**src/rtl/hazard_ctrl.sv**
```systemverilog
// Hazard and stall controller for the decode-to-execute boundary: load-use
// stalls, multi-cycle multiply sequencing, branch flush and perf counters.
module hazard_ctrl #(
   parameter int MUL_LAT = 4,
   parameter int CNT_W   = 32
) (
   input  logic             clk,
   input  logic             rst,
   input  logic [4:0]       D_rs1,
   input  logic [4:0]       D_rs2,
   input  logic             D_use_rs1,
   input  logic             D_use_rs2,
   input  logic [4:0]       EX_rd,
   input  logic             EX_ld,
   input  logic             EX_mul,
   input  logic             EX_taken,
   output logic             stall_F,
   output logic             stall_D,
   output logic             flush_F,
   output logic             mul_start,
   output logic             mul_done,
   output logic             mul_busy,
   output logic [CNT_W-1:0] stall_cnt,
   output logic [CNT_W-1:0] flush_cnt
);

   typedef enum logic {RUN, MUL_WAIT} state_t;

   // Remaining stall cycles after the start cycle; MUL_LAT <= 16 keeps this in 4 bits.
   localparam logic [3:0] CNT_LOAD = 4'(MUL_LAT - 2);

   state_t     state;
   logic [3:0] cnt;
   logic       load_use;
   logic       in_run;

   // NOTE: every always_comb output gets a default first so no path can infer a latch.
   always_comb begin
      load_use  = 1'b0;
      in_run    = (state == RUN);
      mul_start = 1'b0;
      mul_busy  = 1'b0;
      mul_done  = 1'b0;
      stall_D   = 1'b0;
      flush_F   = 1'b0;

      if (EX_ld && (EX_rd != 5'd0) &&
          ((D_use_rs1 && (D_rs1 == EX_rd)) || (D_use_rs2 && (D_rs2 == EX_rd))))
         load_use = 1'b1;

      if (in_run) begin
         mul_start = EX_mul;
         stall_D   = load_use || EX_mul;
         flush_F   = EX_taken;
      end else begin
         // EX holds a bubble while waiting, so its inputs are not consulted here.
         mul_busy = 1'b1;
         mul_done = (cnt == 4'd0);
         stall_D  = (cnt != 4'd0);
      end

      // A redirect must let the new fetch through even when D is stalled.
      stall_F = stall_D && !flush_F;
   end

   // NOTE: sequential state uses non-blocking assignments so every register samples pre-edge values.
   always_ff @(posedge clk) begin
      if (rst) begin
         state     <= RUN;
         cnt       <= 4'd0;
         stall_cnt <= '0;
         flush_cnt <= '0;
      end else begin
         case (state)
            RUN: begin
               if (EX_mul) begin
                  state <= MUL_WAIT;
                  cnt   <= CNT_LOAD;
               end
            end
            MUL_WAIT: begin
               if (cnt == 4'd0)
                  state <= RUN;
               else
                  cnt <= cnt - 4'd1;
            end
            default: begin
               state <= RUN;
               cnt   <= 4'd0;
            end
         endcase

         if (stall_D && (stall_cnt != {CNT_W{1'b1}}))
            stall_cnt <= stall_cnt + CNT_W'(1);
         if (flush_F && (flush_cnt != {CNT_W{1'b1}}))
            flush_cnt <= flush_cnt + CNT_W'(1);
      end
   end

endmodule
```
**config.mk**
```make
export PLATFORM = ihp-sg13g2
export DESIGN_NAME = hazard_ctrl
export DESIGN_NICKNAME = d
export VERILOG_FILES = /design/src/rtl/hazard_ctrl.sv
export SDC_FILE = /design/constraint.sdc
export NUM_CORES = 1
export LEC_CHECK = 0
export BUFFER_PORTS_ARGS = -buffer_cell sg13g2_buf_2
export CAP_MARGIN = 20
export CORE_MARGIN = 35
export CORE_UTILIZATION = 50
export CTS_CLUSTER_DIAMETER = 80
export DETAILED_ROUTE_END_ITERATION = 6
export PLACE_DENSITY = 0.78
export SYNTH_ARGS = -nofsm -noshare
export SYNTH_HDL_FRONTEND = slang
export SYNTH_SLANG_ARGS = --single-unit
```
**constraint.sdc**
```tcl
create_clock -name clk -period 1.35 [get_ports clk]
set_clock_uncertainty 0.1 [all_clocks]
set_input_delay 0.27 -clock clk [delete_from_list [all_inputs] [get_ports clk]]
set_output_delay 0.27 -clock clk [all_outputs]
set_load 0.05 [all_outputs]
```
Yosys cells after proc, flatten, opt, wreduce, memory -nomap -nowiden
Index checks and enable logic that the tools add are counted.
{ "totals": {"inputBits": 22, "ff_bits": 69, "wordCells": 40} }
{ "op_classes": {"bitwise": 1, "muxes": 12, "add_sub_neg": 3, "n_reduce_logical": 14, "eq_ne": 6} }
{ "ops": {"columns": ["operator", "count"], "rows": [
  ["32-bit by 1-bit adder with 32-bit output (second input constant)", 2],
  ["32-bit inequality test (second input constant)", 2],
  ["5-bit == test", 2],
  ["1-bit 2-to-1 mux", 8],
  ["4-bit 2-to-1 mux", 2],
  ["4-bit case mux with 2 select lines", 1],
  ["1-bit logical AND", 7],
  ["5-bit nonzero test", 1],
  ["4-bit zero test", 1],
  ["2-bit inequality test (second input constant)", 2],
  ["4-bit nonzero test", 1],
  ["4-bit by 1-bit subtractor with 4-bit output (second input constant)", 1],
  ["1-bit logical OR", 2],
  ["1-bit case mux with 2 select lines", 1],
  ["2-bit AND reduction", 1],
  ["1-bit zero test", 1],
  ["1-bit NOT", 1]
]} }

Longest topological paths before layout
Gate-level depths: netlist of run 1.
{ "depth": {"ltp_word": 8, "depth_mapped": 9} }

Least setup slack after synthesis of run 1
Ideal clock, no wire load.
{ "synth_path": {"path_type": "reg2out", "start": "register state", "end": "output stall_F", "stages_incl_launch_ff": 9, "n_path_buf": 3, "t_required_ps": 980, "t_arrival_ps": 1703, "setup_slack_ps": -723, "cell_sequence": "dfrbpq_1 -> buf_2 -> inv_1 -> nor4_2 -> nand2b_1 -> o21ai_1 -> buf_1 -> buf_2 -> and2_1"} }
{ "synth_between": {"elab_cells_between_ends": 4} }
{ "synth_lines": {"columns": ["item", "line_no", "source"], "rows": [
  ["start: declaration", "32", "state_t state;"],
  ["start signal: assignment", "69", "state <= RUN;"],
  ["start signal: assignment", "77", "state <= MUL_WAIT;"],
  ["start signal: assignment", "83", "state <= RUN;"],
  ["1-bit 2-to-1 mux", "51", "if (in_run) begin"],
  ["net stall_D", "18", "output logic stall_D,"],
  ["1-bit logical AND", "63", "stall_F = stall_D && !flush_F;"],
  ["end: declaration", "17", "output logic stall_F,"]
]} }
The timed path passes the listed nets, and every way through them passes these cells.

Worst setup path after layout of run 1
{ "layout_path": {"start": "register cnt[1]", "end": "output stall_F"} }
{ "layout_between": {"elab_chain_len": 3} }
{ "layout_rtl": {"columns": ["item", "line_no", "source"], "rows": [
  ["start: declaration", "33", "logic [3:0] cnt;"],
  ["start signal: assignment", "85", "cnt <= cnt - 4'd1;"],
  ["4-bit nonzero test", "59", "stall_D = (cnt != 4'd0);"],
  ["1-bit 2-to-1 mux", "51", null],
  ["1-bit logical AND", "63", null]
]} }
No other way between the ends.

==> flow_summary.yaml, run 1 <==
detailed_routing:
  wl_metal2_mm: 10.5
  ant_nets: 0
  drtPass1Iterations: 5
  drt_iter0_drc: 271
  via_per_inst: 5.35
  drt_wl_total_mm: 19.0
  drc: 0
  wl_metal3_mm: 7.66
  vias: 4289
  routedWlPerCell_um: 23.7
  metal4_length_um: 806
cells_and_area:
  fin_util_pct: 79.2
  layout_commonest_cell: "buf_1"
  n_fill_cell: 563
  final_cells: 801
  area_growth_pct: 53.3
  nets: 811
  final_cell_mix: "buf_1 (140), buf_2 (99), tiehi (69), nor2_1 (49), buf_8 (41)"
  insertedDiodeCount: 0
  drive_gt1_share_pct: 30.1
setup_path:
  crit_type: "reg -> out"
  arrival_ps: 1280
  r2r_end: "stall_cnt[29]$_SDFFE_PP0P_"
  cp.required_ps: 980
  crit_start: "cnt[1]$_SDFFE_PP0P_"
  rr_startpoint: "stall_cnt[5]$_SDFFE_PP0P_"
  setup.worst_path.start_class: "register"
  critical_path.endpoint_type: "output port"
  path_max_fanout: 4
  reg2reg_depth: 10
  r2r_slack_ps: -190
clock_tree:
  clk_pin_slew_worst_paths_ps: 30
  clk_path_buf_depth: 2
  clkSinkCount: 69
  cts_tree: "built"
  cts_root_buf: "buf_4"
  htree_num_levels: 4
  cts_buffers: 17
  clk_latency_ps: 340
synth:
  synthFlopType: "dfrbpq_1"
  synth_comb_area_leader: "simple AND/OR/NAND/NOR gates"
  avgSynthCellArea_um2: 16.0
  synth_xor_xnor_area_share_pct: 7.17
  synth_compound_area_share_pct: 8.04
  synth.distinct_cells: 33
  netlist_instances: 456
  ys_seq_elements: 69
  synthMuxAreaShare_pct: 2.74
  ys_seq_area_share_pct: 46.4
  synth-simple-area-share_pct: 29.5
  synth_area_um2: 7290
  yosysWarnings: 1
global_route:
  grt-ovfl-total: 0
  grt_start_max_net_pins: 17
  grt_pass1_wl_mm: 27.7
  grt_use_total_pct: 6.68
  grt_pass1_vias: 4171
  antenna_found_initial: 0
timing:
  rsz0062_at_grt: "yes"
  timing.final.crit_share_pct: 122
  max_freq_ghz: 0.606
  setup_slack_ps: -300
  tns_ps: -5390
  fanout_violations: 1
  worst_pin_slew_ps: 203
  slew_headroom_pct: 91.9
  layout_min_cycle_time_ps: 1650
  final_hold_viol_count: 0
  maxSlewViolCount: 0
  setup_violations: 65
die:
  dieArea_um2: 36400
  die_x_um: 191
  tap_cells: 0
  die_y_um: 191
  initial_core_util_pct: 51.6
  core-area_um2: 14100
  core.rowCount: 31
  io_pins: 92
flow_run:
  cap_viol_max_count: 0
power:
  p_leak_nw: 275
  max-vdd-ir-drop_mv: 14.4
  power_density_nw_per_um2: 439
hold_path:
  hp-class: "in -> reg"
  hold_path_end: "cnt[3]$_SDFFE_PP0P_"
  whs_path_depth: 4
  min_from: "EX_mul"
placement:
  io_buffers: 91
  dp_cells: 717
  hpwlAfterDp_mm: 13.9
  gp_congestion: 0.557
status:
  failed_checks: "max-fanout violations, negative setup slack"
  outcome: "complete, but fails checks"
## routing by layer
metal   track usage [%]  vias to the layer above  share of wire, %
Metal2             17.3                     1896                55
Metal3             10.0                      142                40
Metal4            0.191                        2               4.2
Metal5                0                        -             0.026
Metal1                -                     2249                 -
## synth_stat cells (all sizes together) (8+ instances only)
master	instances	share of area, %
and2	15	1.9
dfrbpq	69	46
nor3	21	2.7
nand4	20	3.0
nor2b	11	1.4
a21o	11	1.9
inv	30	2.2
and4	8	1.6
xnor2	11	2.2
nand3	34	4.2
o21ai	17	2.1
or3	10	1.7
a21oi	25	3.1
nor2	53	5.3
nand2	21	2.1
buf	27	3.8
nor4	14	3.0
mux2	11	2.7
xor2	25	5.0
## power by group
part           internal, W  switching (W)  total, W
combinational     0.000258       0.000272  0.000530
clock             0.000943       0.000620   0.00156
sequential         0.00280     0.00000859   0.00281
## critical path: stages, from the launching register on
cell and delay, ps:
dfrbpq_1 180, or2_1 120, nor4_2 140, or2_1 120
o21ai_1 90, buf_2 110, and2_2 90, buf_8 90
## worst max-delay path by stage
stage               endpoint  slack, ps  cells after the start
global placement     stall_F       -370                      8
CTS                  stall_F       -310                      7
global route         stall_F       -400                      7
detailed placement   stall_F       -400                      8
finish               stall_F       -300                      7
floorplan            stall_F       -440                      8
## logic make-up (layout without fill, tap and decap cells)
logic type                Yosys count  count (layout)
DFF                                69              69
muxes                              11              11
AOI/OAI and AO/OA                  58              58
buffers and inverters              57             334
other                               1              69
xor gates and xnor gates           36              36
and+or+nand+nor                   224             224
## stage by stage
step                cell area, um^2  worst slack, ps  hold slack, ps  total power (W)
CTS                           10600             -312            17.0          0.00485
detailed placement             9510             -403             193          0.00319
floorplan                      7970             -441             179          0.00308
finish                        11200             -300             192          0.00490
global route                  11200             -403             167          0.00505
global placement               9510             -367             195          0.00318
## flip-flops by register name, indices dropped and copies added, names as in the netlist
signal     count
stall_cnt     32
cnt            4
state          1
flush_cnt     32
## area by class of cell
class | instances | area, um^2 | share of cell area [%]
multi-input combinational | 329 | 3740 | 33.4
tie | 69 | 501 | 4.48
clock buffer | 20 | 414 | 3.70
sequential | 69 | 3440 | 30.8
timing repair buffer | 273 | 2840 | 25.4
inverter | 30 | 181 | 1.62
clock inverter | 11 | 59.9 | 0.536
## timing repair
| item | in CTS | in global routing |
|---|---|---|
| setup buffers | 32 | 28 |
| setup endpoints to repair | 53 | 69 |
| pin swaps | 54 | 37 |
| gates cloned | 0 | 0 |
| gates resized for setup | 57 | 55 |
| hold endpoints to repair | 0 | 1 |
| hold buffers | 0 | 1 |
Note: power is estimated with default switching activity, not from simulation.
==> run 2: changes to the inputs <==
ABC_AREA = 1   (was default)
TNS_END_PERCENT = 30   (was default)
==> run 2 against run 1 <==
Compared with the run above:
- the flow still finishes with violations (max-fanout violations, negative setup slack)
- core utilization increased by 2.8 points
- sequential share of layout area increased by 0.17 points
- setup slack got worse by 910 ps
- critical endpoint is now flush_cnt[20]$_SDFFE_PP0P_
- highest routed layer unchanged
==> flow_summary.yaml, run 2 <==
placement:
  dp_cells: 817
  io_buffers: 91
  postPlaceCellArea_um2: 9540
  hpwlAfterDp_mm: 14.8
  gp_congestion: 0.540
detailed_routing:
  drc: 0
  drt_iter0_drc: 321
  metal4_length_mm: 1.96
  vias: 4937
  ant_nets: 0
  via_per_inst: 5.46
  drtPass1Iterations: 4
  wl_metal2_mm: 10.7
  wl_metal3_mm: 8.48
  drt_wl_total_mm: 21.2
  routedWlPerCell_um: 23.4
die:
  io_pins: 92
  die_y_um: 188
  core-area_um2: 13400
  tap_cells: 0
  dieArea_um2: 35500
  core.rowCount: 30
  initial_core_util_pct: 52.3
  die_x_um: 188
synth:
  synthFlopType: "dfrbpq_1"
  netlist_instances: 499
  synth_top_cells_by_count: "nor2_1 (77), nand2_1 (72), dfrbpq_1 (69), inv_1 (68), nor3_1 (39)"
  ys_seq_area_share_pct: 48.3
  yosys.area.top_type_share_pct: 48.3
  synth.area.top_cells: "dfrbpq_1 (48%), nor2_1 (8.0%), nand2_1 (7.5%)"
  avgSynthCellArea_um2: 14.0
  synth.most_common_cell: "nor2_1"
  ys_seq_elements: 69
  synth.distinct_cells: 30
  yosysWarnings: 1
  synth_area_um2: 7000
  yosysTopAreaCell: "dfrbpq_1"
cells_and_area:
  area_growth_pct: 56.7
  final_cell_mix: "buf_1 (204), buf_2 (101), inv_1 (75), tiehi (69), nor2_1 (63)"
  final_cell_area_um2: 11000
  top_regs: "flush_cnt x32, stall_cnt x32, cnt x4"
  multi_input_area_um2: 3430
  seq_area_um2: 3400
  final_cells: 904
  nets: 913
  layout_commonest_cell: "buf_1"
  drive_gt1_share_pct: 26.1
  insertedDiodeCount: 0
  n_fill_cell: 511
setup_path:
  setup.worst_path.start_class: "register"
  reg2reg_depth: 17
  crit_slowest_cell: "dfrbpq_2"
  cp.required_ps: 1460
  path_max_fanout: 5
  path_buf_inv: 2
  path_depth: 17
  r2r_end: "flush_cnt[20]$_SDFFE_PP0P_"
  max_stage_delay_ps: 210
  crit_type: "reg -> reg"
  critical_path.endpoint_type: "register"
  rr_startpoint: "flush_cnt[1]$_SDFFE_PP0P_"
  path_cells: "nand2_2, nor3_2, nand4_1, buf_2, nor3_2, nand4_1, nor3_2, nand4_1, nor3_2, nand4_1, nor3_2, nand3_1, buf_4, nor3_2, nor2_2, nand2_1, nor2b_2"
  path_delay_family: "simple AND/OR/NAND/NOR gates"
  crit_top_cell: "nor3_2"
  arrival_ps: 2670
  critPathCapture: "flush_cnt[20]$_SDFFE_PP0P_"
  crit_start: "flush_cnt[1]$_SDFFE_PP0P_"
  r2r_slack_ps: -1210
power:
  power_switching_share_pct: 19.3
  p_int_w: 0.00393
  p_leak_nw: 233
  power.switching_w: 0.000940
  clock_power_share_pct: 32.2
  max-vdd-ir-drop_mv: 8.27
  seqPwrFrac_pct: 58.1
  power_density_nw_per_um2: 444
  pwr-share-comb_pct: 9.7
global_route:
  antenna_found_initial: 0
  grt_use_total_pct: 7.49
  grt-ovfl-total: 0
  grt_pass1_wl_mm: 31.1
  grt_start_max_net_pins: 17
  grt_pass1_vias: 4700
clock_tree:
  cts_root_buf: "buf_4"
  cts_tree: "built"
  clk_path_buf_depth: 2
  clk_latency_ps: 330
  cts_buffers: 17
  htree_num_levels: 4
  clk_pin_slew_worst_paths_ps: 30
  clkSinkCount: 69
  cts_hold_buf: 0
hold_path:
  min_from: "rst"
  hp-class: "in -> reg"
timing:
  fanout_violations: 1
  slew_headroom_pct: 91.8
  layout_min_cycle_time_ps: 2560
  setup_violations: 67
  maxSlewViolCount: 0
  setup_slack_ps: -1210
  timing.final.crit_share_pct: 190
  final_hold_viol_count: 0
  rsz0062_at_grt: "yes"
  max_freq_ghz: 0.391
  worst_pin_slew_ps: 205
status:
  outcome: "complete, but fails checks"
  failed_checks: "max-fanout violations, negative setup slack"
flow_run:
  cap_viol_max_count: 0
-- run 2: changes by cell type after synthesis, sizes merged, moves of 11 or more --
cell and delta:
nor3 +28, nand2 +53, o21ai -13, xor2 -23
inv +40, mux2 -11, buf -12, nor2 +26
-- run 2: worst register-to-register path: stages (launching register included) --
cell and delay (ps):
dfrbpq_2 210, nand2_2 80, nor3_2 140, nand4_1 130, buf_2 110, nor3_2 80, nand4_1 180, nor3_2 120
nand4_1 210, nor3_2 130, nand4_1 190, nor3_2 110, nand3_1 110, buf_4 130, nor3_2 140, nor2_2 130
nand2_1 60, nor2b_2 100
-- run 2: final cells by class --
| type | count | share of cell area, % |
|---|---|---|
| tie cells | 69 | 4.56 |
| inverters | 70 | 3.64 |
| flip-flops and latches | 69 | 31.0 |
| clock inverters | 11 | 0.546 |
| repair buffers | 320 | 25.2 |
| multi-input cells | 344 | 31.2 |
| clock buffers | 21 | 3.84 |
-- run 2: what timing repair did --
item                       4_1_cts  5_1_grt
setup buffers                   43       16
pin swaps                        6       22
setup endpoints to repair       68       69
gates resized for setup         42       66
-- run 2: how the worst min path moves through the flow --
| stage | to | slack (ps) | cells past startpoint |
|---|---|---|---|
| 2_1_floorplan | cnt[3]$_SDFFE_PP0P_ | 160 | 2 |
| 3_3_place_gp | stall_cnt[31]$_SDFFE_PP0P_ | 200 | 2 |
| 3_5_place_dp | stall_cnt[31]$_SDFFE_PP0P_ | 200 | 2 |
| 4_1_cts | stall_cnt[5]$_SDFFE_PP0P_ | 10 | 2 |
| 5_1_grt | stall_cnt[5]$_SDFFE_PP0P_ | 2 | 2 |
| 6_report | stall_cnt[5]$_SDFFE_PP0P_ | 30 | 2 |
-- run 2: power by group through the flow --
| stage | Sequential, W | Combinational, W | Clock, W |
|---|---|---|---|
| final | 0.00283 | 0.000473 | 0.00157 |
| after global routing | 0.00283 | 0.000510 | 0.00168 |
| after CTS | 0.00283 | 0.000439 | 0.00158 |
| after detailed placement | 0.00285 | 0.000412 | 0 |
| after global placement | 0.00285 | 0.000402 | 0 |
| after floorplan | 0.00291 | 0.000181 | 0 |
-- run 2: cell families (layout without fill, tap and decap cells) --
logic type / Yosys count / after routing / share of synthesized area [%]
compound gates: 42 / 42 / 5.67
xor+xnor: 13 / 13 / 2.70
other cells: 1 / 69 / 0.104
simple gates: 289 / 289 / 35.7
flops: 69 / 69 / 48.3
buf+inv: 85 / 422 / 7.54
-- run 2: metrics by stage --
| step | worst slack, ps | hold slack, ps | util, % | setup TNS (ps) | total power (W) |
|---|---|---|---|---|---|
| after floorplan | -851 | 163 | - | -48410 | 0.00309 |
| after global placement | -928 | 196 | 71.3 | -46440 | 0.00325 |
| after detailed placement | -1060 | 205 | 71.3 | -52910 | 0.00327 |
| after CTS | -1070 | 12.6 | 78.8 | -49820 | 0.00485 |
| after global routing | -1370 | 2.46 | 82.0 | -64150 | 0.00502 |
| final | -1210 | 27.6 | 82.0 | -53500 | 0.00487 |
-- run 2: metal layers --
metal,vias to the layer above,share of wire [%],global-route usage (%)
Metal2,2211,51,19.5
Metal5,-,0.11,0
Metal1,2414,-,-
Metal3,309,40,11.0
Metal4,3,9.3,0.386
==> run 3: changes to the inputs <==
TNS_END_PERCENT = default   (was 30)
==> run 3 against run 2 <==
Compared with the run above:
- the run still ends with max-fanout violations, negative setup slack unresolved
- register-to-register slack worse by 140 ps
- clock power hardly changed
- final area is 8.3% higher
- global-route usage is 0.070 points higher
- critical path type unchanged
- cell count is 3.9% higher
- largest cell class unchanged
- combinational power is 42% higher
- sequential power hardly changed
==> flow_summary.yaml, run 3 (synthesis gave the netlist of run 2 again) <==
cells_and_area:
  layout_commonest_cell: "buf_1"
  seq_area_um2: 3410
  final_cells: 939
  area_growth_pct: 69.7
  final_cell_area_um2: 11900
  multi_input_area_um2: 3680
  insertedDiodeCount: 0
  drive_gt1_share_pct: 34.5
  n_fill_cell: 397
  nets: 948
  top_regs: "flush_cnt x32, stall_cnt x32, cnt x4"
  final_cell_mix: "buf_1 (225), buf_2 (106), tiehi (69), inv_1 (66), dfrbpq_1 (50)"
clock_tree:
  clk_latency_ps: 330
  clkSinkCount: 69
  cts_root_buf: "buf_4"
  htree_num_levels: 4
  cts_buffers: 17
  clk_path_buf_depth: 2
  cts_tree: "built"
  clk_pin_slew_worst_paths_ps: 30
die:
  core-area_um2: 13400
  core.rowCount: 30
  tap_cells: 0
  die_x_um: 188
  io_pins: 92
  dieArea_um2: 35500
  initial_core_util_pct: 52.3
  die_y_um: 188
setup_path:
  reg2reg_depth: 18
  max_stage_delay_ps: 210
  crit_slowest_cell: "nand4_1"
  path_cells: "nand2_2, nor3_2, nand4_1, buf_2, nor3_2, nand4_1, nor3_2, nand4_1, nor3_2, nand4_1, nor3_2, nand3_1, buf_4, buf_1, nor2_1, nand3_1, nand2_1, nor2_2"
  r2r_end: "flush_cnt[29]$_SDFFE_PP0P_"
  crit_top_cell: "nor3_2"
  rr_startpoint: "flush_cnt[0]$_SDFFE_PP0P_"
  cp.required_ps: 1470
  arrival_ps: 2820
  setup.worst_path.start_class: "register"
  path_max_fanout: 4
  crit_type: "reg -> reg"
  critical_path.endpoint_type: "register"
  r2r_slack_ps: -1350
timing:
  timing.final.crit_share_pct: 200
  slew_headroom_pct: 89.0
  max_freq_ghz: 0.371
  final_hold_viol_count: 0
  worst_pin_slew_ps: 277
  rsz0062_at_grt: "yes"
  maxSlewViolCount: 0
  fanout_violations: 1
  setup_slack_ps: -1350
  layout_min_cycle_time_ps: 2700
  setup_violations: 67
flow_run:
  cap_viol_max_count: 0
placement:
  hpwlAfterDp_mm: 14.7
  gp_congestion: 0.569
  io_buffers: 91
  postPlaceCellArea_um2: 9720
  dp_cells: 811
power:
  max-vdd-ir-drop_mv: 6.50
  power_density_nw_per_um2: 430
  p_leak_nw: 207
hold_path:
  hp-class: "in -> reg"
  hold_path_end: "cnt[3]$_SDFFE_PP0P_"
  min_from: "EX_mul"
  whs_path_depth: 5
detailed_routing:
  drc: 0
  vias: 5356
  ant_nets: 0
  routedWlPerCell_um: 27.2
  drtPass1Iterations: 5
  via_per_inst: 5.70
  drt_wl_total_mm: 25.6
  drt_iter0_drc: 458
status:
  failed_checks: "max-fanout violations, negative setup slack"
  outcome: "complete, but fails checks"
global_route:
  grt_pass1_vias: 4643
  grt-ovfl-total: 0
  grt_pass1_wl_mm: 31.3
  antenna_found_initial: 0
  grt_use_total_pct: 7.56
  grt_start_max_net_pins: 17
-- run 3: power by group --
part / total [W] / internal [W] / switching (W)
Sequential: 0.00284 / 0.00282 / 0.0000185
Clock: 0.00160 / 0.000951 / 0.000646
Combinational: 0.000671 / 0.000308 / 0.000363
Total: 0.00510 / 0.00408 / 0.00103
-- run 3: worst max-delay path, delay by kind of cell, from the launching register on --
kind,cells,cell delay [ps]
simple gates,15,1950
flops,1,200
buf+inv,3,330
-- run 3: worst max path at each step --
stage | from | cells after the start | slack [ps] | to
global route | flush_cnt[0]$_SDFFE_PP0P_ | 18 | -1450 | flush_cnt[29]$_SDFFE_PP0P_
floorplan | flush_cnt[0]$_SDFFE_PP0P_ | 16 | -850 | flush_cnt[22]$_SDFFE_PP0P_
CTS | flush_cnt[0]$_SDFFE_PP0P_ | 17 | -950 | flush_cnt[2]$_SDFFE_PP0P_
finish | flush_cnt[0]$_SDFFE_PP0P_ | 18 | -1350 | flush_cnt[29]$_SDFFE_PP0P_
global placement | flush_cnt[1]$_SDFFE_PP0P_ | 17 | -880 | flush_cnt[19]$_SDFFE_PP0P_
detailed placement | flush_cnt[0]$_SDFFE_PP0P_ | 15 | -960 | flush_cnt[27]$_SDFFE_PP0P_
-- run 3: cell type report --
class	instances	share of cell area (%)
multi-input cells	344	31.0
flip-flops and latches	69	28.7
repair buffers	355	28.4
tie cells	69	4.22
inverters	70	3.62
clock buffers	21	3.54
clock inverters	11	0.504
-- run 3: routing by layer --
layer   up-vias  GRT usage (%)  wire length [um]
Metal5        -              0               118
Metal4       18          0.302              3030
Metal3      416           11.1              9670
Metal2     2431           19.7             12700
Metal1     2491              -                 -
-- run 3: what timing repair did --
item / in CTS / in global routing
setup buffers: 62 / 53
hold buffers: 1 / 0
setup endpoints to repair: 68 / 68
resized for setup: 57 / 105
endpoints found under the hold margin: 1 / 0
pin swaps: 21 / 55
-- run 3: stage by stage --
stage / hold slack (ps) / setup TNS (ps) / power [W] / setup slack (ps) / util, %
global route: 175 / -73200 / 0.00524 / -1450 / 88.7
floorplan: 177 / -40780 / 0.00312 / -851 / -
detailed placement: 210 / -47110 / 0.00329 / -965 / 72.6
finish: 184 / -65470 / 0.00510 / -1350 / 88.7
CTS: 161 / -48720 / 0.00494 / -950 / 82.0
global placement: 201 / -43620 / 0.00328 / -883 / 72.6
